Note: the PDK is modified. The flow below ran on ASAP7 with modified .lib files, in which the cells' delays, pin capacitances and power were randomly rescaled. The results are therefore not those of the original ASAP7. The other PDK files (.lef, .gds, wire RC) are unchanged.

`src/rtl/ex_mem_pipe_reg_if.sv`:
```
// ----------------------------------------------------------------------------
// ex_mem_pipe_reg_if
// Bundles the EX-side inputs, pipeline controls and MEM-side outputs of the
// EX/MEM pipeline register.
//   master : the EX stage / pipeline control (drives ex_*, stall, flush)
//   slave  : the EX/MEM register itself (drives mem_*, bubble_count)
// Parameters: DATA_W (ALU/store data width), REG_W (register number width),
//             CNT_W (bubble counter width).
// ----------------------------------------------------------------------------
interface ex_mem_pipe_reg_if #(
    parameter int DATA_W = 32,
    parameter int REG_W  = 5,
    parameter int CNT_W  = 16
);
    logic              stall;
    logic              flush;
    logic              ex_valid;
    logic              ex_reg_write;
    logic              ex_mem_read;
    logic              ex_mem_write;
    logic              ex_mem_to_reg;
    logic [DATA_W-1:0] ex_alu_result;
    logic [DATA_W-1:0] ex_store_data;
    logic [REG_W-1:0]  ex_write_reg;

    logic              mem_valid;
    logic              mem_reg_write;
    logic              mem_mem_read;
    logic              mem_mem_write;
    logic              mem_mem_to_reg;
    logic [DATA_W-1:0] mem_alu_result;
    logic [DATA_W-1:0] mem_store_data;
    logic [REG_W-1:0]  mem_write_reg;
    logic [CNT_W-1:0]  bubble_count;

    modport master (
        output stall, flush, ex_valid, ex_reg_write, ex_mem_read, ex_mem_write,
               ex_mem_to_reg, ex_alu_result, ex_store_data, ex_write_reg,
        input  mem_valid, mem_reg_write, mem_mem_read, mem_mem_write,
               mem_mem_to_reg, mem_alu_result, mem_store_data, mem_write_reg,
               bubble_count
    );

    modport slave (
        input  stall, flush, ex_valid, ex_reg_write, ex_mem_read, ex_mem_write,
               ex_mem_to_reg, ex_alu_result, ex_store_data, ex_write_reg,
        output mem_valid, mem_reg_write, mem_mem_read, mem_mem_write,
               mem_mem_to_reg, mem_alu_result, mem_store_data, mem_write_reg,
               bubble_count
    );
endinterface

```
`src/rtl/ex_mem_pipe_reg.sv`:
```
// ----------------------------------------------------------------------------
// ex_mem_pipe_reg
// EX/MEM pipeline register of the 5-stage MIPS core. Captures ALU result,
// store data, control bits and destination register from EX and presents
// them to MEM, forwarding and hazard logic one cycle later.
// Ports:
//   clk   : rising-edge clock
//   reset : asynchronous, active-high; clears every output including the
//           bubble counter
//   bus   : ex_mem_pipe_reg_if.slave (ex_* / stall / flush in, mem_* and
//           bubble_count out)
// Edge priority is flush > stall > load. Invalid entries carry all-zero
// control bits; bubble_count saturates instead of wrapping.
// ----------------------------------------------------------------------------
module ex_mem_pipe_reg #(
    parameter int DATA_W = 32,
    parameter int REG_W  = 5,
    parameter int CNT_W  = 16
) (
    input  logic                clk,
    input  logic                reset,
    ex_mem_pipe_reg_if.slave    bus
);

    localparam logic [CNT_W-1:0] CNT_MAX = {CNT_W{1'b1}};
    localparam logic [CNT_W-1:0] CNT_ONE = {{(CNT_W-1){1'b0}}, 1'b1};

    // Stage registers
    logic              valid_r;
    logic              reg_write_r;
    logic              mem_read_r;
    logic              mem_write_r;
    logic              mem_to_reg_r;
    logic [DATA_W-1:0] alu_result_r;
    logic [DATA_W-1:0] store_data_r;
    logic [REG_W-1:0]  write_reg_r;
    logic [CNT_W-1:0]  bubble_count_r;

    // Next-state values
    logic              load_en_s;
    logic              bubble_s;
    logic              valid_s;
    logic              reg_write_s;
    logic              mem_read_s;
    logic              mem_write_s;
    logic              mem_to_reg_s;
    logic [DATA_W-1:0] alu_result_s;
    logic [DATA_W-1:0] store_data_s;
    logic [REG_W-1:0]  write_reg_s;
    logic [CNT_W-1:0]  bubble_count_s;

    // Select the entry to latch this edge: flush bubble, held contents, or EX fields
    always_comb begin
        load_en_s      = 1'b0;
        bubble_s       = 1'b0;
        valid_s        = 1'b0;
        reg_write_s    = 1'b0;
        mem_read_s     = 1'b0;
        mem_write_s    = 1'b0;
        mem_to_reg_s   = 1'b0;
        alu_result_s   = {DATA_W{1'b0}};
        store_data_s   = {DATA_W{1'b0}};
        write_reg_s    = {REG_W{1'b0}};
        if (bus.flush) begin
            // Full bubble: everything cleared, data included
            load_en_s = 1'b1;
            bubble_s  = 1'b1;
        end else if (bus.stall) begin
            load_en_s = 1'b0;
            bubble_s  = 1'b0;
        end else begin
            load_en_s    = 1'b1;
            // Data is captured even for an invalid entry; only control is squashed
            alu_result_s = bus.ex_alu_result;
            store_data_s = bus.ex_store_data;
            if (bus.ex_valid) begin
                valid_s      = 1'b1;
                // Writes to $zero are architecturally meaningless; drop them here
                // so forwarding never matches register 0
                reg_write_s  = bus.ex_reg_write & (bus.ex_write_reg != {REG_W{1'b0}});
                mem_read_s   = bus.ex_mem_read;
                // A read+write conflict keeps the read and drops the write
                mem_write_s  = bus.ex_mem_write & ~bus.ex_mem_read;
                mem_to_reg_s = bus.ex_mem_to_reg;
                write_reg_s  = bus.ex_write_reg;
            end else begin
                bubble_s = 1'b1;
            end
        end
    end

    // Saturating bubble counter next value
    always_comb begin
        bubble_count_s = bubble_count_r;
        if (bubble_s && (bubble_count_r != CNT_MAX)) begin
            bubble_count_s = bubble_count_r + CNT_ONE;
        end else begin
            bubble_count_s = bubble_count_r;
        end
    end

    // Stage register update with asynchronous clear
    always_ff @(posedge clk or posedge reset) begin
        if (reset) begin
            valid_r        <= 1'b0;
            reg_write_r    <= 1'b0;
            mem_read_r     <= 1'b0;
            mem_write_r    <= 1'b0;
            mem_to_reg_r   <= 1'b0;
            alu_result_r   <= {DATA_W{1'b0}};
            store_data_r   <= {DATA_W{1'b0}};
            write_reg_r    <= {REG_W{1'b0}};
            bubble_count_r <= {CNT_W{1'b0}};
        end else if (load_en_s) begin
            valid_r        <= valid_s;
            reg_write_r    <= reg_write_s;
            mem_read_r     <= mem_read_s;
            mem_write_r    <= mem_write_s;
            mem_to_reg_r   <= mem_to_reg_s;
            alu_result_r   <= alu_result_s;
            store_data_r   <= store_data_s;
            write_reg_r    <= write_reg_s;
            bubble_count_r <= bubble_count_s;
        end else begin
            valid_r        <= valid_r;
            reg_write_r    <= reg_write_r;
            mem_read_r     <= mem_read_r;
            mem_write_r    <= mem_write_r;
            mem_to_reg_r   <= mem_to_reg_r;
            alu_result_r   <= alu_result_r;
            store_data_r   <= store_data_r;
            write_reg_r    <= write_reg_r;
            bubble_count_r <= bubble_count_r;
        end
    end

    // Outputs are driven straight from the stage registers
    assign bus.mem_valid      = valid_r;
    assign bus.mem_reg_write  = reg_write_r;
    assign bus.mem_mem_read   = mem_read_r;
    assign bus.mem_mem_write  = mem_write_r;
    assign bus.mem_mem_to_reg = mem_to_reg_r;
    assign bus.mem_alu_result = alu_result_r;
    assign bus.mem_store_data = store_data_r;
    assign bus.mem_write_reg  = write_reg_r;
    assign bus.bubble_count   = bubble_count_r;

endmodule

```
`src/flat_wrapper.sv`:
```
// flat-port wrapper written by rule: the top's interface ports become plain ports
module ex_mem_pipe_reg_flat 
#(
    parameter int DATA_W = 32,
    parameter int REG_W  = 5,
    parameter int CNT_W  = 16
)
  (clk, reset, bus_stall, bus_flush, bus_ex_valid, bus_ex_reg_write, bus_ex_mem_read, bus_ex_mem_write, bus_ex_mem_to_reg, bus_ex_alu_result, bus_ex_store_data, bus_ex_write_reg, bus_mem_valid, bus_mem_reg_write, bus_mem_mem_read, bus_mem_mem_write, bus_mem_mem_to_reg, bus_mem_alu_result, bus_mem_store_data, bus_mem_write_reg, bus_bubble_count);
  ex_mem_pipe_reg_if #(.DATA_W(DATA_W), .REG_W(REG_W), .CNT_W(CNT_W)) bus_i ();
  input  logic clk;
  input  logic reset;
  input wire logic [$bits(bus_i.stall)-1:0] bus_stall;
  input wire logic [$bits(bus_i.flush)-1:0] bus_flush;
  input wire logic [$bits(bus_i.ex_valid)-1:0] bus_ex_valid;
  input wire logic [$bits(bus_i.ex_reg_write)-1:0] bus_ex_reg_write;
  input wire logic [$bits(bus_i.ex_mem_read)-1:0] bus_ex_mem_read;
  input wire logic [$bits(bus_i.ex_mem_write)-1:0] bus_ex_mem_write;
  input wire logic [$bits(bus_i.ex_mem_to_reg)-1:0] bus_ex_mem_to_reg;
  input wire logic [$bits(bus_i.ex_alu_result)-1:0] bus_ex_alu_result;
  input wire logic [$bits(bus_i.ex_store_data)-1:0] bus_ex_store_data;
  input wire logic [$bits(bus_i.ex_write_reg)-1:0] bus_ex_write_reg;
  output wire logic [$bits(bus_i.mem_valid)-1:0] bus_mem_valid;
  output wire logic [$bits(bus_i.mem_reg_write)-1:0] bus_mem_reg_write;
  output wire logic [$bits(bus_i.mem_mem_read)-1:0] bus_mem_mem_read;
  output wire logic [$bits(bus_i.mem_mem_write)-1:0] bus_mem_mem_write;
  output wire logic [$bits(bus_i.mem_mem_to_reg)-1:0] bus_mem_mem_to_reg;
  output wire logic [$bits(bus_i.mem_alu_result)-1:0] bus_mem_alu_result;
  output wire logic [$bits(bus_i.mem_store_data)-1:0] bus_mem_store_data;
  output wire logic [$bits(bus_i.mem_write_reg)-1:0] bus_mem_write_reg;
  output wire logic [$bits(bus_i.bubble_count)-1:0] bus_bubble_count;
  assign bus_i.stall = bus_stall;
  assign bus_i.flush = bus_flush;
  assign bus_i.ex_valid = bus_ex_valid;
  assign bus_i.ex_reg_write = bus_ex_reg_write;
  assign bus_i.ex_mem_read = bus_ex_mem_read;
  assign bus_i.ex_mem_write = bus_ex_mem_write;
  assign bus_i.ex_mem_to_reg = bus_ex_mem_to_reg;
  assign bus_i.ex_alu_result = bus_ex_alu_result;
  assign bus_i.ex_store_data = bus_ex_store_data;
  assign bus_i.ex_write_reg = bus_ex_write_reg;
  assign bus_mem_valid = bus_i.mem_valid;
  assign bus_mem_reg_write = bus_i.mem_reg_write;
  assign bus_mem_mem_read = bus_i.mem_mem_read;
  assign bus_mem_mem_write = bus_i.mem_mem_write;
  assign bus_mem_mem_to_reg = bus_i.mem_mem_to_reg;
  assign bus_mem_alu_result = bus_i.mem_alu_result;
  assign bus_mem_store_data = bus_i.mem_store_data;
  assign bus_mem_write_reg = bus_i.mem_write_reg;
  assign bus_bubble_count = bus_i.bubble_count;
  ex_mem_pipe_reg #(.DATA_W(DATA_W), .REG_W(REG_W), .CNT_W(CNT_W)) u_core (.clk(clk), .reset(reset), .bus(bus_i));
endmodule
```
`config.mk`:
```
export PLATFORM = asap7
export DESIGN_NAME = ex_mem_pipe_reg_flat
export DESIGN_NICKNAME = d
export VERILOG_FILES = /design/src/rtl/ex_mem_pipe_reg_if.sv /design/src/rtl/ex_mem_pipe_reg.sv /design/src/flat_wrapper.sv
export SDC_FILE = /design/constraint.sdc
export NUM_CORES = 1
export LEC_CHECK = 0
export BC_NLDM_LIB_FILES = /design/modified/asap7sc7p5t_AO_RVT_FF_nldm_211120.lib /design/modified/asap7sc7p5t_INVBUF_RVT_FF_nldm_220122.lib /design/modified/asap7sc7p5t_OA_RVT_FF_nldm_211120.lib /design/modified/asap7sc7p5t_SIMPLE_RVT_FF_nldm_211120.lib /design/modified/asap7sc7p5t_SEQ_RVT_FF_nldm_220123.lib
export BUFFER_PORTS_ARGS = -buffer_cell BUFx2_ASAP7_75t_R
export CORE_MARGIN = 1.2
export CORE_UTILIZATION = 57
export CORNER = BC
export CTS_BUF_LIST = BUFx4_ASAP7_75t_R
export CTS_CLUSTER_SIZE = 12
export DETAILED_ROUTE_END_ITERATION = 16
export PLACE_DENSITY_LB_ADDON = 0.25
export SLEW_MARGIN = 5
export SYNTH_ARGS = -nofsm -noshare
export SYNTH_HDL_FRONTEND = slang
export SYNTH_SLANG_ARGS = --single-unit
```
`constraint.sdc`:
```
# times in ps, capacitances in fF
create_clock -name clk -period 690 [get_ports clk]
set_input_delay 103.5 -clock clk [delete_from_list [all_inputs] [get_ports clk]]
set_output_delay 103.5 -clock clk [all_outputs]
set_load 0.5 [all_outputs]
```
`asap7_excerpts/config.mk`:
```
# Some lines of asap7/config.mk
# The design's config.mk overrides what is set with ?=.
export DONT_USE_CELLS          = *x1p*_ASAP7* *xp*_ASAP7*
export DONT_USE_CELLS          += SDF* ICG*
export MIN_ROUTING_LAYER       ?= M2
export MIN_CLK_ROUTING_LAYER   ?= M4
export MAX_ROUTING_LAYER       ?= M7
```
`asap7_excerpts/tech.lef`:
```
# Some lines of asap7/lef/asap7_tech_1x_201209.lef
LAYER M2
  TYPE ROUTING ;
  DIRECTION HORIZONTAL ;
  WIDTH 0.018 ;
  PITCH 0.045 0.036 ;
END M2
LAYER M3
  TYPE ROUTING ;
  DIRECTION VERTICAL ;
  PITCH 0.036 ;
  WIDTH 0.018 ;
END M3
LAYER M4
  TYPE ROUTING ;
  DIRECTION HORIZONTAL ;
  PITCH 0.048 ;
  WIDTH 0.024 ;
END M4
LAYER M5
  TYPE ROUTING ;
  DIRECTION VERTICAL ;
  PITCH 0.048 ;
  WIDTH 0.024 ;
END M5
LAYER M6
  TYPE ROUTING ;
  DIRECTION HORIZONTAL ;
  PITCH 0.064 ;
  WIDTH 0.032 ;
END M6
LAYER M7
  TYPE ROUTING ;
  DIRECTION VERTICAL ;
  PITCH 0.064 ;
  WIDTH 0.032 ;
  TYPE ROUTING ;
  DIRECTION VERTICAL ;
END M7
# Some lines of asap7/lef/asap7sc7p5t_28_R_1x_220121a.lef
SITE asap7sc7p5t
  CLASS CORE ;
  SIZE 0.054 BY 0.270 ;
END asap7sc7p5t
```
`asap7_excerpts/setRC.tcl`:
```
# Some lines of asap7/setRC.tcl
# kohm/um and fF/um, for estimates until the routed wires are extracted.
set_layer_rc -layer M2 -resistance 4.62311E-02 -capacitance 1.84542E-01
set_layer_rc -layer M3 -resistance 3.63251E-02 -capacitance 1.53955E-01
set_layer_rc -layer M4 -resistance 2.03083E-02 -capacitance 1.89434E-01
set_layer_rc -layer M5 -resistance 1.93005E-02 -capacitance 1.71593E-01
set_layer_rc -layer M6 -resistance 1.18619E-02 -capacitance 1.76146E-01
set_layer_rc -layer M7 -resistance 1.25311E-02 -capacitance 1.47030E-01
set_wire_rc -signal -resistance 3.23151E-02 -capacitance 1.73323E-01
set_wire_rc -clock -resistance 5.13971E-02 -capacitance 1.44549E-01
```
`asap7_excerpts/modified/cells.lib`:
```
/* Modified .lib (not the original ASAP7 values) */
/* An excerpt, not the whole library; the values are the modified ones that the flow read. Cells:
   for some kinds of gate, the type with the most instances after synthesis (run 1). It also covers
   part of the worst setup path after synthesis (run 1). Some of that path's arcs have their delay
   table, with only the index points near the path's slews and loads. Further tables are examples,
   with their first few index points only. All files have the units and conditions of the first.
   Other cells, attributes and tables are omitted. */
/* /design/modified/asap7sc7p5t_AO_RVT_FF_nldm_211120.lib (modified) */
library (asap7sc7p5t_AO_RVT_FF_nldm_211120) {
  delay_model : table_lookup;
  capacitive_load_unit (1,ff);
  leakage_power_unit : "1pW";
  time_unit : "1ps";
  voltage_unit : "1V";
  nom_voltage : 0.77;
  lu_table_template (delay_template_7x7_x1) {
    variable_1 : input_net_transition;
    variable_2 : total_output_net_capacitance;
  }
  power_lut_template (power_template_7x7_x1) {
    variable_1 : input_transition_time;
    variable_2 : total_output_net_capacitance;
  }
  cell (AO21x1_ASAP7_75t_R) {
    area : 0.08748;
    leakage_power () {
      value : 82.0151;
    }
    pin (Y) {
      direction : output;
      function : "(A1 * A2) + (B)";
      internal_power () {
        related_pin : "B";
        when : "(!A1 * !A2)";
        rise_power (power_template_7x7_x1) {
          index_1 ("5, 10");
          index_2 ("0.72, 1.44, 2.88");
          values ( \
            "0.250372, 0.26215, 0.272365", \
            "0.23835, 0.248042, 0.258615" \
          );
        }
      }
    }
    pin (A1) {
      direction : input;
      capacitance : 0.75021;
    }
    pin (A2) {
      direction : input;
      capacitance : 0.767349;
    }
    pin (B) {
      direction : input;
      capacitance : 0.7677;
    }
  }
  cell (AO21x2_ASAP7_75t_R) {
    area : 0.10206;
    pin (Y) {
      direction : output;
      function : "(A1 * A2) + (B)";
      timing () {
        related_pin : "A2";
        timing_sense : positive_unate;
        timing_type : combinational;
        cell_fall (delay_template_7x7_x1) {
          index_1 ("10, 20");
          index_2 ("1.44, 2.88");
          values ( \
            "28.5369, 32.4434", \
            "33.3499, 37.2038" \
          );
        }
      }
    }
    pin (A1) {
      direction : input;
      capacitance : 0.749758;
    }
    pin (A2) {
      direction : input;
      capacitance : 0.769025;
    }
    pin (B) {
      direction : input;
      capacitance : 0.769331;
    }
  }
}
/* /design/modified/asap7sc7p5t_INVBUF_RVT_FF_nldm_220122.lib (modified) */
library (asap7sc7p5t_INVBUF_RVT_FF_nldm_211120) {
  lu_table_template (delay_template_7x7_x1) {
    variable_1 : input_net_transition;
    variable_2 : total_output_net_capacitance;
  }
  cell (BUFx2_ASAP7_75t_R) {
    area : 0.0729;
    leakage_power () {
      value : 159.171;
    }
    pin (Y) {
      direction : output;
      function : "A";
    }
    pin (A) {
      direction : input;
      capacitance : 0.571272;
    }
  }
  cell (BUFx6f_ASAP7_75t_R) {
    area : 0.1458;
    pin (Y) {
      direction : output;
      function : "A";
      timing () {
        related_pin : "A";
        timing_sense : positive_unate;
        timing_type : combinational;
        cell_fall (delay_template_7x7_x1) {
          index_1 ("5, 10, 20");
          index_2 ("5.76, 11.52");
          values ( \
            "14.0906, 16.9957", \
            "15.8831, 18.8097", \
            "19.1698, 22.0427" \
          );
        }
      }
    }
    pin (A) {
      direction : input;
      capacitance : 1.31983;
    }
  }
  cell (INVx1_ASAP7_75t_R) {
    area : 0.04374;
    leakage_power () {
      value : 32.29;
    }
    pin (Y) {
      direction : output;
      function : "!A";
      timing () {
        related_pin : "A";
        timing_sense : negative_unate;
        timing_type : combinational;
        cell_rise (delay_template_7x7_x1) {
          index_1 ("5, 10");
          index_2 ("0.72, 1.44");
          values ( \
            "6.33211, 8.73981", \
            "8.13408, 10.7901" \
          );
        }
      }
    }
    pin (A) {
      direction : input;
      capacitance : 0.704227;
    }
  }
}
/* /design/modified/asap7sc7p5t_OA_RVT_FF_nldm_211120.lib (modified) */
library (asap7sc7p5t_OA_RVT_FF_nldm_211120) {
  lu_table_template (delay_template_7x7_x1) {
    variable_1 : input_net_transition;
    variable_2 : total_output_net_capacitance;
  }
  cell (OA211x2_ASAP7_75t_R) {
    area : 0.11664;
    leakage_power () {
      value : 129.647;
    }
    pin (Y) {
      direction : output;
      function : "(A1 * B * C) + (A2 * B * C)";
      timing () {
        related_pin : "A1";
        timing_sense : positive_unate;
        timing_type : combinational;
        cell_rise (delay_template_7x7_x1) {
          index_1 ("5, 10, 20");
          index_2 ("1.44, 2.88, 5.76");
          values ( \
            "34.2654, 39.371, 47.8035", \
            "36.7783, 41.7145, 50.1875", \
            "41.6164, 46.6724, 55.1136" \
          );
        }
      }
    }
    pin (A1) {
      direction : input;
      capacitance : 0.633164;
    }
    pin (A2) {
      direction : input;
      capacitance : 0.66739;
    }
    pin (B) {
      direction : input;
      capacitance : 0.51131;
    }
    pin (C) {
      direction : input;
      capacitance : 0.523295;
    }
  }
}
/* /design/modified/asap7sc7p5t_SIMPLE_RVT_FF_nldm_211120.lib (modified) */
library (asap7sc7p5t_SIMPLE_RVT_FF_nldm_250407) {
  lu_table_template (delay_template_7x7) {
    variable_1 : input_net_transition;
    variable_2 : total_output_net_capacitance;
  }
  power_lut_template (power_template_7x7) {
    variable_1 : input_transition_time;
    variable_2 : total_output_net_capacitance;
  }
  cell (AND2x2_ASAP7_75t_R) {
    area : 0.08748;
    cell_leakage_power : 192.832;
    leakage_power () {
      value : 192.832;
    }
    pin (Y) {
      direction : output;
      function : "(A * B)";
      timing () {
        related_pin : "A";
        timing_sense : positive_unate;
        timing_type : combinational;
        cell_rise (delay_template_7x7) {
          index_1 ("5, 10, 20");
          index_2 ("1.44, 2.88");
          values ( \
            "20.9635, 24.5531", \
            "22.3628, 25.9489", \
            "24.86, 28.4652" \
          );
        }
      }
      internal_power () {
        related_pin : "B";
        rise_power (power_template_7x7) {
          index_1 ("5, 10, 20");
          index_2 ("1.44, 2.88, 5.76");
          values ( \
            "0.848887, 0.877234, 0.904519", \
            "0.836051, 0.860829, 0.890874", \
            "0.819897, 0.835223, 0.867406" \
          );
        }
      }
    }
    pin (A) {
      direction : input;
      capacitance : 0.820014;
    }
    pin (B) {
      direction : input;
      capacitance : 0.836666;
    }
  }
  cell (NAND2x1_ASAP7_75t_R) {
    area : 0.08748;
    cell_leakage_power : 155.539;
    leakage_power () {
      value : 155.539;
    }
    pin (Y) {
      direction : output;
      function : "(!A) + (!B)";
      timing () {
        related_pin : "A";
        timing_sense : negative_unate;
        timing_type : combinational;
        cell_rise (delay_template_7x7) {
          index_1 ("5, 10");
          index_2 ("0.72, 1.44, 2.88");
          values ( \
            "11.8651, 14.9285, 20.8834", \
            "14.3728, 17.4545, 23.45" \
          );
        }
      }
    }
    pin (A) {
      direction : input;
      capacitance : 1.15451;
    }
    pin (B) {
      direction : input;
      capacitance : 1.15619;
    }
  }
  cell (NOR2x1_ASAP7_75t_R) {
    area : 0.08748;
    cell_leakage_power : 70.6443;
    leakage_power () {
      value : 70.6443;
    }
    pin (Y) {
      direction : output;
      function : "(!A * !B)";
    }
    pin (A) {
      direction : input;
      capacitance : 1.11123;
    }
    pin (B) {
      direction : input;
      capacitance : 1.12627;
    }
  }
  cell (NOR3x1_ASAP7_75t_R) {
    area : 0.16038;
    pin (Y) {
      direction : output;
      function : "(!A * !B * !C)";
      timing () {
        related_pin : "C";
        timing_sense : negative_unate;
        timing_type : combinational;
        cell_rise (delay_template_7x7) {
          index_1 ("5, 10, 20");
          index_2 ("0.72, 1.44, 2.88");
          values ( \
            "13.4134, 16.3816, 22.2148", \
            "15.1676, 18.1657, 24.0243", \
            "17.4959, 20.8063, 26.9813" \
          );
        }
      }
    }
    pin (A) {
      direction : input;
      capacitance : 1.46393;
    }
    pin (B) {
      direction : input;
      capacitance : 1.42442;
    }
    pin (C) {
      direction : input;
      capacitance : 1.38434;
    }
  }
  cell (OR2x4_ASAP7_75t_R) {
    area : 0.11664;
    pin (Y) {
      direction : output;
      function : "(A) + (B)";
      timing () {
        related_pin : "A";
        timing_sense : positive_unate;
        timing_type : combinational;
        cell_fall (delay_template_7x7) {
          index_1 ("5, 10, 20");
          index_2 ("2.88, 5.76, 11.52");
          values ( \
            "24.6439, 27.693, 32.6375", \
            "25.93, 28.9749, 33.9137", \
            "28.4346, 31.477, 36.4302" \
          );
        }
      }
    }
    pin (A) {
      direction : input;
      capacitance : 0.813683;
    }
    pin (B) {
      direction : input;
      capacitance : 0.812131;
    }
  }
  cell (OR5x1_ASAP7_75t_R) {
    area : 0.11664;
    cell_leakage_power : 70.7871;
    leakage_power () {
      value : 70.7871;
    }
    pin (Y) {
      direction : output;
      function : "(A) + (B) + (C) + (D) + (E)";
    }
    pin (A) {
      direction : input;
      capacitance : 0.805623;
    }
    pin (B) {
      direction : input;
      capacitance : 0.741919;
    }
    pin (C) {
      direction : input;
      capacitance : 0.739073;
    }
    pin (D) {
      direction : input;
      capacitance : 0.73965;
    }
    pin (E) {
      direction : input;
      capacitance : 0.797542;
    }
  }
  cell (TIEHIx1_ASAP7_75t_R) {
    area : 0.04374;
    cell_leakage_power : 1.13295;
    leakage_power () {
      value : 1.13295;
    }
    pin (H) {
      direction : output;
      function : "1";
    }
  }
  cell (XNOR2x1_ASAP7_75t_R) {
    area : 0.17496;
    cell_leakage_power : 235.946;
    leakage_power () {
      value : 235.946;
    }
    pin (Y) {
      direction : output;
      function : "(A * B) + (!A * !B)";
    }
    pin (A) {
      direction : input;
      capacitance : 1.81572;
    }
    pin (B) {
      direction : input;
      capacitance : 1.83518;
    }
  }
  cell (XNOR2x2_ASAP7_75t_R) {
    area : 0.16038;
    pin (Y) {
      direction : output;
      function : "(A * B) + (!A * !B)";
      timing () {
        related_pin : "B";
        timing_sense : non_unate;
        timing_type : combinational;
        cell_rise (delay_template_7x7) {
          index_1 ("20, 40");
          index_2 ("1.44, 2.88");
          values ( \
            "38.2802, 41.8358", \
            "43.9349, 47.4941" \
          );
        }
      }
    }
    pin (A) {
      direction : input;
      capacitance : 1.16882;
    }
    pin (B) {
      direction : input;
      capacitance : 1.09549;
    }
  }
}
/* /design/modified/asap7sc7p5t_SEQ_RVT_FF_nldm_220123.lib (modified) */
library (asap7sc7p5t_SEQ_RVT_FF_nldm_220123) {
  lu_table_template (delay_template_7x7) {
    variable_1 : input_net_transition;
    variable_2 : total_output_net_capacitance;
  }
  power_lut_template (passive_power_template_7x1) {
    variable_1 : input_transition_time;
  }
  cell (DFFASRHQNx1_ASAP7_75t_R) {
    area : 0.37908;
    leakage_power () {
      value : 404.223;
    }
    pin (QN) {
      direction : output;
      function : "IQN";
      timing () {
        related_pin : "CLK";
        timing_sense : non_unate;
        timing_type : rising_edge;
        cell_rise (delay_template_7x7) {
          index_1 ("5, 10, 20");
          index_2 ("0.72, 1.44, 2.88");
          values ( \
            "39.53, 43.3091, 49.5468", \
            "41.1511, 44.9411, 51.1817", \
            "44.0485, 47.8388, 54.079" \
          );
        }
      }
    }
    pin (CLK) {
      direction : input;
      capacitance : 0.719507;
      internal_power () {
        when : "(!D * !RESETN * !SETN * !QN)";
        rise_power (passive_power_template_7x1) {
          index_1 ("5, 10");
          values ( \
            "0.57534, 0.567015" \
          );
        }
      }
    }
    pin (D) {
      direction : input;
      capacitance : 0.891503;
    }
    pin (RESETN) {
      direction : input;
      capacitance : 1.14816;
    }
    pin (SETN) {
      direction : input;
      capacitance : 1.66518;
    }
    ff (IQN,IQNN) {
      clear : "!SETN";
      clocked_on : "CLK";
      next_state : "!D";
      preset : "!RESETN";
    }
  }
}
```
# results with the modified .lib
Cells and area after synthesis (run 1), for the excerpt's cell types
{"cell": "AND2x2", "count": 127, "area_um2": 11.110}
{"cell": "INVx1", "count": 96, "area_um2": 4.199}
{"cell": "DFFASRHQNx1", "count": 90, "area_um2": 34.117}
{"cell": "AO21x1", "count": 65, "area_um2": 5.686}
{"cell": "BUFx2", "count": 23, "area_um2": 1.677}
{"cell": "XNOR2x1", "count": 8, "area_um2": 1.400}
{"cell": "OR5x1", "count": 7, "area_um2": 0.816}
{"cell": "XNOR2x2", "count": 4, "area_um2": 0.642}
{"cell": "NOR2x1", "count": 3, "area_um2": 0.262}
{"cell": "OR2x4", "count": 2, "area_um2": 0.233}
{"cell": "NOR3x1", "count": 1, "area_um2": 0.160}
{"cell": "BUFx6f", "count": 1, "area_um2": 0.146}
{"cell": "OA211x2", "count": 1, "area_um2": 0.117}
{"cell": "AO21x2", "count": 1, "area_um2": 0.102}
{"cell": "NAND2x1", "count": 1, "area_um2": 0.087}
{"cell": "TIEHIx1", "count": 1, "area_um2": 0.044}
{"cell": "other types (14)", "count": 32, "area_um2": 3.674}
{"cell": "total", "count": 463, "area_um2": 64.473}

Cell delays on the worst setup path before layout (run 1)
Ideal clock, no wire load.
{"block": "synth_launch", "path_type": "input to register", "port_arrival_ps": 103.5}
{"cell": "OR2x4", "pins": "A->Y", "edges": "fall->fall", "input_slew_ps": 0.0, "output_load_fF": 1.93, "cell_delay_ps": 22.3}
{"cell": "AO21x2", "pins": "A2->Y", "edges": "fall->fall", "input_slew_ps": 10.1, "output_load_fF": 2.11, "cell_delay_ps": 30.4}
{"cell": "BUFx6f", "pins": "A->Y", "edges": "fall->fall", "input_slew_ps": 15.6, "output_load_fF": 9.37, "cell_delay_ps": 19.5}
{"cell": "NOR3x1", "pins": "C->Y", "edges": "fall->rise", "input_slew_ps": 12.2, "output_load_fF": 2.60, "cell_delay_ps": 23.5}
{"cell": "XNOR2x2", "pins": "B->Y", "edges": "rise->rise", "input_slew_ps": 38.3, "output_load_fF": 0.89, "cell_delay_ps": 42.1}
{"block": "synth_path_end", "t_arrival_ps": 241.4, "required_time_ps": 673.8, "path_slack_ps": 432.3}

# results with the modified .lib
==> run_results.csv, run 1 <==
group,metric,value,unit
cts,cts_setup_buffers,0,
floorplan,start_util,59.4,%
timing,fin_ws,298,ps
placement,io_buffers,167,
synthesis,synth_comb_area_leader,"simple AND/OR/NAND/NOR gates",
timing,fmax,2550,MHz
floorplan,core-area,109,µm²
grt,grt_pass1_vias,4592,
timing,relSlewSlack,21.3,%
critical_path,crit_chain,"BUFx2 -> BUFx3 -> OR2x4 -> AO21x2 -> NOR3x1 -> XNOR2x2",
cts,insertion_delay,55,ps
cts,cts_resized,0,
layout,synthToLayoutAreaGrowth,28.7,%
floorplan,die_w,13.0,µm
placement,pre_cts_ws,284,ps
detailed_routing,wl_m4,204,µm
placement,dp_hpwl,1050,µm
critical_path,critPathArrivalTime,432,ps
detailed_routing,vias,4782,
detailed_routing,wirelength,1390,µm
critical_path,r2r-end,"u_core.bus.bubble_count[11]",
detailed_routing,postRouteAntennaNets,0,
timing,timing.clock.skew,5.30,ps
timing,setup_viol,0,
layout,final_nets,787,
min_path,worstHoldPathType,"flip-flop to flip-flop",
detailed_routing,vias_per_cell,6.05,
critical_path,r2r_slack,422,ps
layout,diodes,0,
layout,final_area,83.0,µm²
critical_path,r2r_start,"u_core.bus.bubble_count[1]",
synthesis,synth_warnings,1,
pwr,power_density,7470,nW/µm²
floorplan,die_height,13.0,µm
timing,tns,0,ps
detailed_routing,drtPass1Iterations,4,
synthesis,yosys.area_share.simple,22.8,%
critical_path,cpMaxStageDelayCell,"OR2x4",
critical_path,max_stage_delay,57,ps
synthesis,yosysSeqAreaShare,52.9,%
cts,root_buffer,"BUFx4",
synthesis,synthCells,463,
pwr,p_leak,73.4,nW
synthesis,syn_area_per_cell,0.139,µm²
detailed_routing,drc,0,
detailed_routing,wl_per_cell,1.76,µm
critical_path,startpoint_type,"input pin",
grt,grt_pass1_wl,2180,µm
cts,htree_num_levels,3,
job,drv_cap,0,
timing,slew_violations,0,
layout,final_common_cell,"BUFx2",
layout,drive_gt1_share,46.9,%
critical_path,cp_top_family,"simple AND/OR/NAND/NOR gates",
placement,placed_area,81.2,µm²
critical_path,path_class,"input pin to flip-flop",
floorplan,io_pins,168,
cts,clk_pin_slew_worst_paths,26,ps
timing,min_period_over_period,56.8,%
timing,worst-slew-pin-transition,252,ps
critical_path,crit_buf_inv,2,
placement,gp_congestion,0.564,
grt,track_usage,10.0,%
synthesis,synth_area,64.5,µm²
detailed_routing,wl_m3,650,µm
cts,cts_tree,"built",
synthesis,synthAdderAreaFrac,0,%
synthesis,ys_types,30,
cts,clockBufferDepth,2,
critical_path,crit_required,730,ps
synthesis,synth-compound-area-share,11.5,%
detailed_routing,m2Wirelength,446,µm
detailed_routing,drt_iter0_drc,98,
synthesis,ys_seq_elements,90,
timing,rsz0062_at_grt,"false",
synthesis,synth_xor_area_share,3.17,%
pwr,power,0.620,mW
outcome,status,"complete, no violations",
grt,grt-ovfl-total,0,
floorplan,die-area,170,µm²
min_path,min_delay_path_depth,1,
floorplan,rows,38,
layout,mostFrequentLayoutCells,"167 x BUFx2, 127 x AND2x2, 93 x INVx1",
critical_path,cp_max_fo,73,
cts,cts_buffers,9,
min_path,hold_start,"u_core.bus.bubble_count[15]",
min_path,min_to,"u_core.bus.bubble_count[15]",
timing,fin_crit,392,ps
cts,cts_hold_buf,0,
cts,cts_sinks,90,
critical_path,reg2regPathDepth,4,
critical_path,endpoint_kind,"flip-flop",
pwr,ir_drop,3070,µV
grt,grt_start_max_net_pins,74,
timing,final-hold-violation-count,0,
final cells by class:
cell class / count / area, µm²
clock buffer: 9 / 0.919
clock inverter: 7 / 0.846
fill: 573 / 25.6
inverter: 96 / 4.26
multi-input combinational: 251 / 24.2
sequential: 90 / 34.1
tap: 76 / 2.22
tie: 90 / 3.94
timing repair buffer: 171 / 12.5
per-layer routing:
metal,GRT usage [%],share of wire [%]
M2,22.0,32
M3,19.3,47
M4,4.60,15
M5,3.66,6.3
M6,0,0
M7,0,0
kinds of logic after synthesis:
| logic type | Yosys count |
|---|---|
| AO/OA/AOI/OAI | 80 |
| XOR/XNOR | 12 |
| other | 1 |
| buffers and inverters | 121 |
| AND/OR/NAND/NOR | 159 |
| flip-flops | 90 |
power by group:
part / leakage (nW) / internal, mW / switching [mW]
Sequential: 20.7 / 0.286 / 0.0254
Clock: 1.73 / 0.0472 / 0.0894
Combinational: 50.9 / 0.101 / 0.0711
metrics by stage:
step / hold WS, ps / cells / utilization (%)
2_1_floorplan: 49.0 / 552 / -
3_3_place_gp: 54.2 / 774 / 74.8
3_5_place_dp: 54.8 / 774 / 74.8
4_1_cts: 55.0 / 790 / 76.4
5_1_grt: 57.6 / 790 / 76.4
6_report: 55.8 / 790 / 76.4
how the worst max path moves through the flow:
stage | startpoint | end | cells past startpoint
CTS | bus_stall | u_core.bus.bubble_count[6] | 6
global placement | bus_stall | u_core.bus.bubble_count[6] | 6
floorplan | reset | u_core.bus.bubble_count[0] | 1
detailed placement | bus_stall | u_core.bus.bubble_count[6] | 6
global route | bus_stall | u_core.bus.bubble_count[6] | 6
finish | bus_stall | u_core.bus.bubble_count[6] | 6
synth_stat cells (all sizes together):
cell | instances | area (µm²)
AND3 | 3 | 0.262
NOR2 | 3 | 0.262
BUF | 25 | 1.94
OAI21 | 1 | 0.117
XNOR2 | 12 | 2.04
AND2 | 127 | 11.1
DFFASRHQN | 90 | 34.1
AO21 | 66 | 5.79
OR4 | 9 | 0.991
NOR3 | 2 | 0.452
NAND2 | 1 | 0.0875
OA21 | 1 | 0.102
AOI21 | 2 | 0.233
AO32 | 9 | 1.05
TIEHI | 1 | 0.0437
OR3 | 3 | 0.321
OA211 | 1 | 0.117
OR5 | 7 | 0.816
INV | 96 | 4.20
OR2 | 3 | 0.321
AND4 | 1 | 0.102
Note: power is estimated with default switching activity, not from simulation.
==> run 2: changes to the inputs <==
--- a/config.mk
+++ b/config.mk
@@ -8,7 +8,7 @@
 export BC_NLDM_LIB_FILES = /design/modified/asap7sc7p5t_AO_RVT_FF_nldm_211120.lib /design/modified/asap7sc7p5t_INVBUF_RVT_FF_nldm_220122.lib /design/modified/asap7sc7p5t_OA_RVT_FF_nldm_211120.lib /design/modified/asap7sc7p5t_SIMPLE_RVT_FF_nldm_211120.lib /design/modified/asap7sc7p5t_SEQ_RVT_FF_nldm_220123.lib
 export BUFFER_PORTS_ARGS = -buffer_cell BUFx2_ASAP7_75t_R
 export CORE_MARGIN = 1.2
-export CORE_UTILIZATION = 57
+export CORE_UTILIZATION = 53
 export CORNER = BC
 export CTS_BUF_LIST = BUFx4_ASAP7_75t_R
 export CTS_CLUSTER_SIZE = 12
==> constraint.sdc (replaced) <==
# times in ps, capacitances in fF
create_clock -name clk -period 380 [get_ports clk]
set_input_delay 57 -clock clk [delete_from_list [all_inputs] [get_ports clk]]
set_output_delay 57 -clock clk [all_outputs]
set_load 0.5 [all_outputs]
# results with the modified .lib
==> run_results.csv, run 2 (synthesis results as in run 1) <==
group,metric,value,unit
timing,fin_crit,263,ps
pwr,ir_drop,5250,µV
pwr,p_sw_share,29.3,%
timing,rsz0062_at_grt,"false",
detailed_routing,wl_m3,638,µm
critical_path,max_stage_delay,65,ps
floorplan,die_w,13.4,µm
cts,insertion_delay,53,ps
detailed_routing,m2Wirelength,486,µm
placement,gp_congestion,0.546,
floorplan,start_util,54.5,%
layout,diodes,0,
cts,cts_buffers,9,
cts,htree_num_levels,3,
layout,final_common_cell,"BUFx2",
critical_path,path_class,"flip-flop to flip-flop",
cts,cts_tree,"built",
floorplan,die_height,13.4,µm
pwr,switching_power,0.321,mW
timing,slew_violations,0,
timing,fin_ws,117,ps
layout,final_nets,789,
cts,cts_sinks,90,
cts,cts_setup_buffers,0,
placement,dp_hpwl,1050,µm
critical_path,cpMaxStageDelayCell,"DFFASRHQNx1",
job,drv_cap,0,
critical_path,startpoint_type,"flip-flop",
pwr,seq_power_share,51.4,%
timing,min_period_over_period,69.3,%
cts,clockBufferDepth,2,
pwr,power,1.10,mW
outcome,status,"complete, no violations",
grt,track_usage,9.39,%
critical_path,cp_max_fo,11,
placement,pre_cts_ws,120,ps
timing,fmax,3800,MHz
placement,placed_area,81.7,µm²
critical_path,r2r_start,"u_core.bus.bubble_count[1]",
timing,worst-slew-pin-transition,173,ps
critical_path,cp-startpoint,"u_core.bus.bubble_count[1]",
layout,final_area,83.0,µm²
pwr,clkPwrFrac,20.1,%
critical_path,crit_required,419,ps
placement,io_buffers,167,
timing,setup_viol,0,
grt,grt_start_max_net_pins,73,
cts,cts_resized,0,
detailed_routing,vias,4813,
detailed_routing,wl_per_cell,1.76,µm
pwr,comb_power_share,28.5,%
timing,tns,0,ps
critical_path,crit_chain,"OR5x1 -> AO21x2 -> OR5x1 -> XNOR2x2",
floorplan,rows,40,
cts,root_buffer,"BUFx4",
detailed_routing,wl_m4,162,µm
pwr,intPower,0.776,mW
critical_path,crit_path_frequent_cell,"OR5x1",
timing,relSlewSlack,46.0,%
timing,timing.clock.skew,4.24,ps
layout,synthToLayoutAreaGrowth,28.8,%
layout,mostFrequentLayoutCells,"167 x BUFx2, 127 x AND2x2, 96 x INVx1",
detailed_routing,vias_per_cell,6.05,
floorplan,io_pins,168,
detailed_routing,wirelength,1400,µm
detailed_routing,postRouteAntennaNets,0,
grt,grt_pass1_wl,2210,µm
pwr,p_leak,73.7,nW
min_path,worstHoldPathType,"input pin to flip-flop",
pwr,power_density,13200,nW/µm²
floorplan,die-area,180,µm²
layout,utilization,70.1,%
grt,grt_pass1_vias,4698,
cts,cts_hold_buf,0,
cts,clk_pin_slew_worst_paths,25,ps
detailed_routing,drc,0,
min_path,hold_start,"bus_ex_mem_to_reg",
detailed_routing,drtPass1Iterations,4,
timing,final-hold-violation-count,0,
critical_path,endpoint_kind,"flip-flop",
detailed_routing,drt_iter0_drc,154,
critical_path,critPathArrivalTime,302,ps
floorplan,core-area,118,µm²
layout,drive_gt1_share,46.6,%
grt,grt-ovfl-total,0,
-- run 2: changes by cell type in the layout (fill, tap and decap cells not counted) --
| cell | previous run | this run |
|---|---|---|
| INVx5 | 1 | 0 |
| INVx4 | 4 | 1 |
| CKINVDCx5p33 | 1 | 0 |
| INVx1 | 93 | 96 |
| BUFx3 | 4 | 3 |
| INVx2 | 2 | 4 |
| BUFx6f | 0 | 3 |
-- run 2: power groups by stage --
| stage | sequential, mW | clock, mW | combinational, mW |
|---|---|---|---|
| after floorplan | 0.570 | 0 | 0.245 |
| after global placement | 0.576 | 0 | 0.311 |
| after detailed placement | 0.577 | 0 | 0.314 |
| after CTS | 0.564 | 0.223 | 0.315 |
| after global routing | 0.568 | 0.232 | 0.326 |
| final | 0.564 | 0.220 | 0.313 |
-- run 2: layout make-up --
type / instances / area (µm²)
clock buffers: 9 / 0.919
clock inverters: 7 / 0.408
fillers: 648 / 35.4
inverters: 96 / 4.26
multi-input cells: 251 / 24.2
flip-flops and latches: 90 / 34.1
well taps: 80 / 2.33
tie cells: 90 / 3.94
repair buffers: 173 / 12.9
-- run 2: metal layers --
metal,share of wire (%),up-vias,track usage [%]
M1,-,1810,-
M2,35,2525,20.4
M3,46,380,17.7
M4,12,98,3.36
M5,7.8,0,5.13
M6,0,0,0
M7,0,-,0
-- run 2: critical path: cells and delay by family (launching register included) --
family | cells | cell delay [ps]
compound gates | 1 | 54
simple gates | 2 | 89
flops | 1 | 65
xor+xnor | 1 | 38
-- run 2: per-stage QoR --
stage               std cells  hold slack [ps]
finish                    796             21.5
floorplan                 552             49.0
detailed placement        780             54.6
CTS                       796             20.2
global route              796             18.3
global placement          780             54.7
-- run 2: final timing paths --
| kind | end | slack (ps) | cells past startpoint |
|---|---|---|---|
| setup / recovery | u_core.bus.bubble_count[11] | 117 | 4 |
| hold / removal | u_core.bus.mem_mem_to_reg | 22 | 2 |
| setup reg to reg | u_core.bus.bubble_count[11] | 117 | 4 |
| hold reg to reg | u_core.bus.bubble_count[15] | 55 | 1 |
| max in group asynchronous | u_core.bus.mem_alu_result[4] | 243 | 3 |
| min in group asynchronous | u_core.bus.mem_store_data[9] | 25 | 2 |
==> run 3: changes to the inputs <==
==> constraint.sdc (replaced) <==
# times in ps, capacitances in fF
create_clock -name clk -period 257 [get_ports clk]
set_input_delay 38.55 -clock clk [delete_from_list [all_inputs] [get_ports clk]]
set_output_delay 38.55 -clock clk [all_outputs]
set_load 0.5 [all_outputs]
# results with the modified .lib
==> run_results.csv, run 3 (synthesis results as in run 1) <==
group,metric,value,unit
pwr,switching_power,0.499,mW
cts,htree_num_levels,3,
detailed_routing,postRouteAntennaNets,0,
timing,setup_viol,0,
cts,cts_resized,0,
cts,root_buffer,"BUFx4",
floorplan,rows,40,
min_path,worstHoldPathType,"input pin to flip-flop",
detailed_routing,wirelength,1420,µm
timing,relSlewSlack,67.8,%
critical_path,r2r_start,"u_core.bus.bubble_count[4]",
cts,cts_sinks,90,
detailed_routing,vias,4803,
critical_path,reg2regPathDepth,5,
layout,drive_gt1_share,47.7,%
cts,clockBufferDepth,2,
layout,diodes,0,
pwr,power,1.68,mW
detailed_routing,drt_iter0_drc,126,
timing,tns,0,ps
critical_path,endpoint_kind,"flip-flop",
floorplan,start_util,54.5,%
pwr,comb_power_share,31.1,%
critical_path,crit_required,305,ps
cts,insertion_delay,54,ps
placement,io_buffers,167,
critical_path,max_stage_delay,50,ps
layout,final_common_cell,"BUFx2",
timing,fin_crit,244,ps
grt,grt_pass1_wl,2240,µm
critical_path,crit_path_frequent_cell,"OR5x1",
min_path,min_delay_path_depth,2,
critical_path,r2r-end,"u_core.bus.bubble_count[13]",
floorplan,die_w,13.4,µm
cts,clk_pin_slew_worst_paths,26,ps
timing,rsz0062_at_grt,"false",
critical_path,cpMaxStageDelayCell,"DFFASRHQNx1",
floorplan,die_height,13.4,µm
timing,fmax,4100,MHz
pwr,seq_power_share,48.2,%
critical_path,critPathArrivalTime,292,ps
cts,cts_buffers,9,
min_path,min_to,"u_core.bus.mem_write_reg[2]",
timing,slew_violations,0,
grt,grt_pass1_vias,4740,
timing,timing.clock.skew,4.34,ps
critical_path,crit_buf_inv,1,
layout,final_nets,801,
floorplan,core-area,118,µm²
timing,final-hold-violation-count,0,
critical_path,path_class,"flip-flop to flip-flop",
timing,min_period_over_period,94.8,%
placement,dp_hpwl,1090,µm
pwr,ir_drop,8010,µV
pwr,p_leak,75.7,nW
grt,track_usage,9.59,%
critical_path,r2r_slack,13,ps
placement,gp_congestion,0.555,
critical_path,startpoint_type,"flip-flop",
outcome,status,"complete, no violations",
cts,cts_tree,"built",
detailed_routing,drtPass1Iterations,4,
grt,grt_start_max_net_pins,39,
floorplan,io_pins,168,
grt,grt-ovfl-total,0,
detailed_routing,drc,0,
layout,final_area,84.5,µm²
detailed_routing,vias_per_cell,5.94,
pwr,p_sw_share,29.7,%
pwr,power_density,19800,nW/µm²
detailed_routing,wl_per_cell,1.75,µm
layout,mostFrequentLayoutCells,"168 x BUFx2, 127 x AND2x2, 95 x INVx1",
layout,synthToLayoutAreaGrowth,31.1,%
floorplan,die-area,180,µm²
pwr,clkPwrFrac,20.7,%
critical_path,cp_top_family,"simple AND/OR/NAND/NOR gates",
job,drv_cap,0,
pwr,intPower,1.18,mW
placement,placed_area,82.8,µm²
min_path,hold_start,"bus_ex_write_reg[2]",
timing,worst-slew-pin-transition,103,ps
critical_path,crit_chain,"OR5x1 -> AO21x2 -> BUFx3 -> OR5x1 -> XNOR2x1",
critical_path,cp_max_fo,8,
-- run 3: cell types whose count changed in the layout (fill, tap and decap cells not counted) --
cell	previous run	this run
BUFx6f	3	6
BUFx2	167	168
CKINVDCx5p33	0	1
INVx2	4	3
BUFx3	3	11
INVx1	96	95
INVx5	0	1
-- run 3: power groups by stage --
stage               clock [mW]  sequential [mW]  combinational, mW
floorplan                    0            0.840              0.362
global placement             0            0.827              0.515
detailed placement           0            0.829              0.520
CTS                      0.352            0.809              0.523
global route             0.368            0.812              0.542
finish                   0.348            0.809              0.521
-- run 3: metal layers --
metal	wire, µm	vias up	GRT usage, %	part of all wire [%]
M4	168	99	3.93	12
M1	-	1836	-	-
M6	0	0	0	0
M2	493	2523	20.7	35
M3	659	343	18.6	46
M7	0	-	0	0
M5	96	2	4.23	6.8
-- run 3: worst max-delay path by stage --
| stage | startpoint | end | slack [ps] | cells after the start |
|---|---|---|---|---|
| floorplan | u_core.bus.bubble_count[1] | u_core.bus.bubble_count[6] | 23 | 5 |
| global placement | u_core.bus.bubble_count[4] | u_core.bus.bubble_count[9] | 23 | 5 |
| detailed placement | u_core.bus.bubble_count[4] | u_core.bus.bubble_count[10] | 19 | 5 |
| CTS | u_core.bus.bubble_count[4] | u_core.bus.bubble_count[13] | 16 | 5 |
| global route | u_core.bus.bubble_count[4] | u_core.bus.bubble_count[10] | 9 | 5 |
| finish | u_core.bus.bubble_count[4] | u_core.bus.bubble_count[13] | 13 | 5 |
-- run 3: what timing repair did --
| action | 4_1_cts | 5_1_grt |
|---|---|---|
| endpoints found under the hold margin | 0 | 1 |
| hold buffers | 0 | 1 |
| setup buffers | 0 | 0 |
-- run 3: final cells by class --
class | instances | area, µm²
multi-input cells | 251 | 24.2
fillers | 624 | 33.8
repair buffers | 185 | 14.1
clock inverters | 7 | 0.729
tie cells | 90 | 3.94
clock buffers | 9 | 0.919
inverters | 96 | 4.26
flip-flops and latches | 90 | 34.1
well taps | 80 | 2.33
-- run 3: stage by stage --
step | utilization (%) | std cells | setup WS (ps) | hold WS (ps)
finish | 71.4 | 808 | 13.3 | 3.57
global route | 71.4 | 808 | 9.40 | 1.18
CTS | 71.4 | 807 | 15.8 | 0.443
detailed placement | 70.0 | 791 | 19.5 | 51.9
global placement | 70.0 | 791 | 22.9 | 50.7
floorplan | - | 552 | 22.5 | 47.6
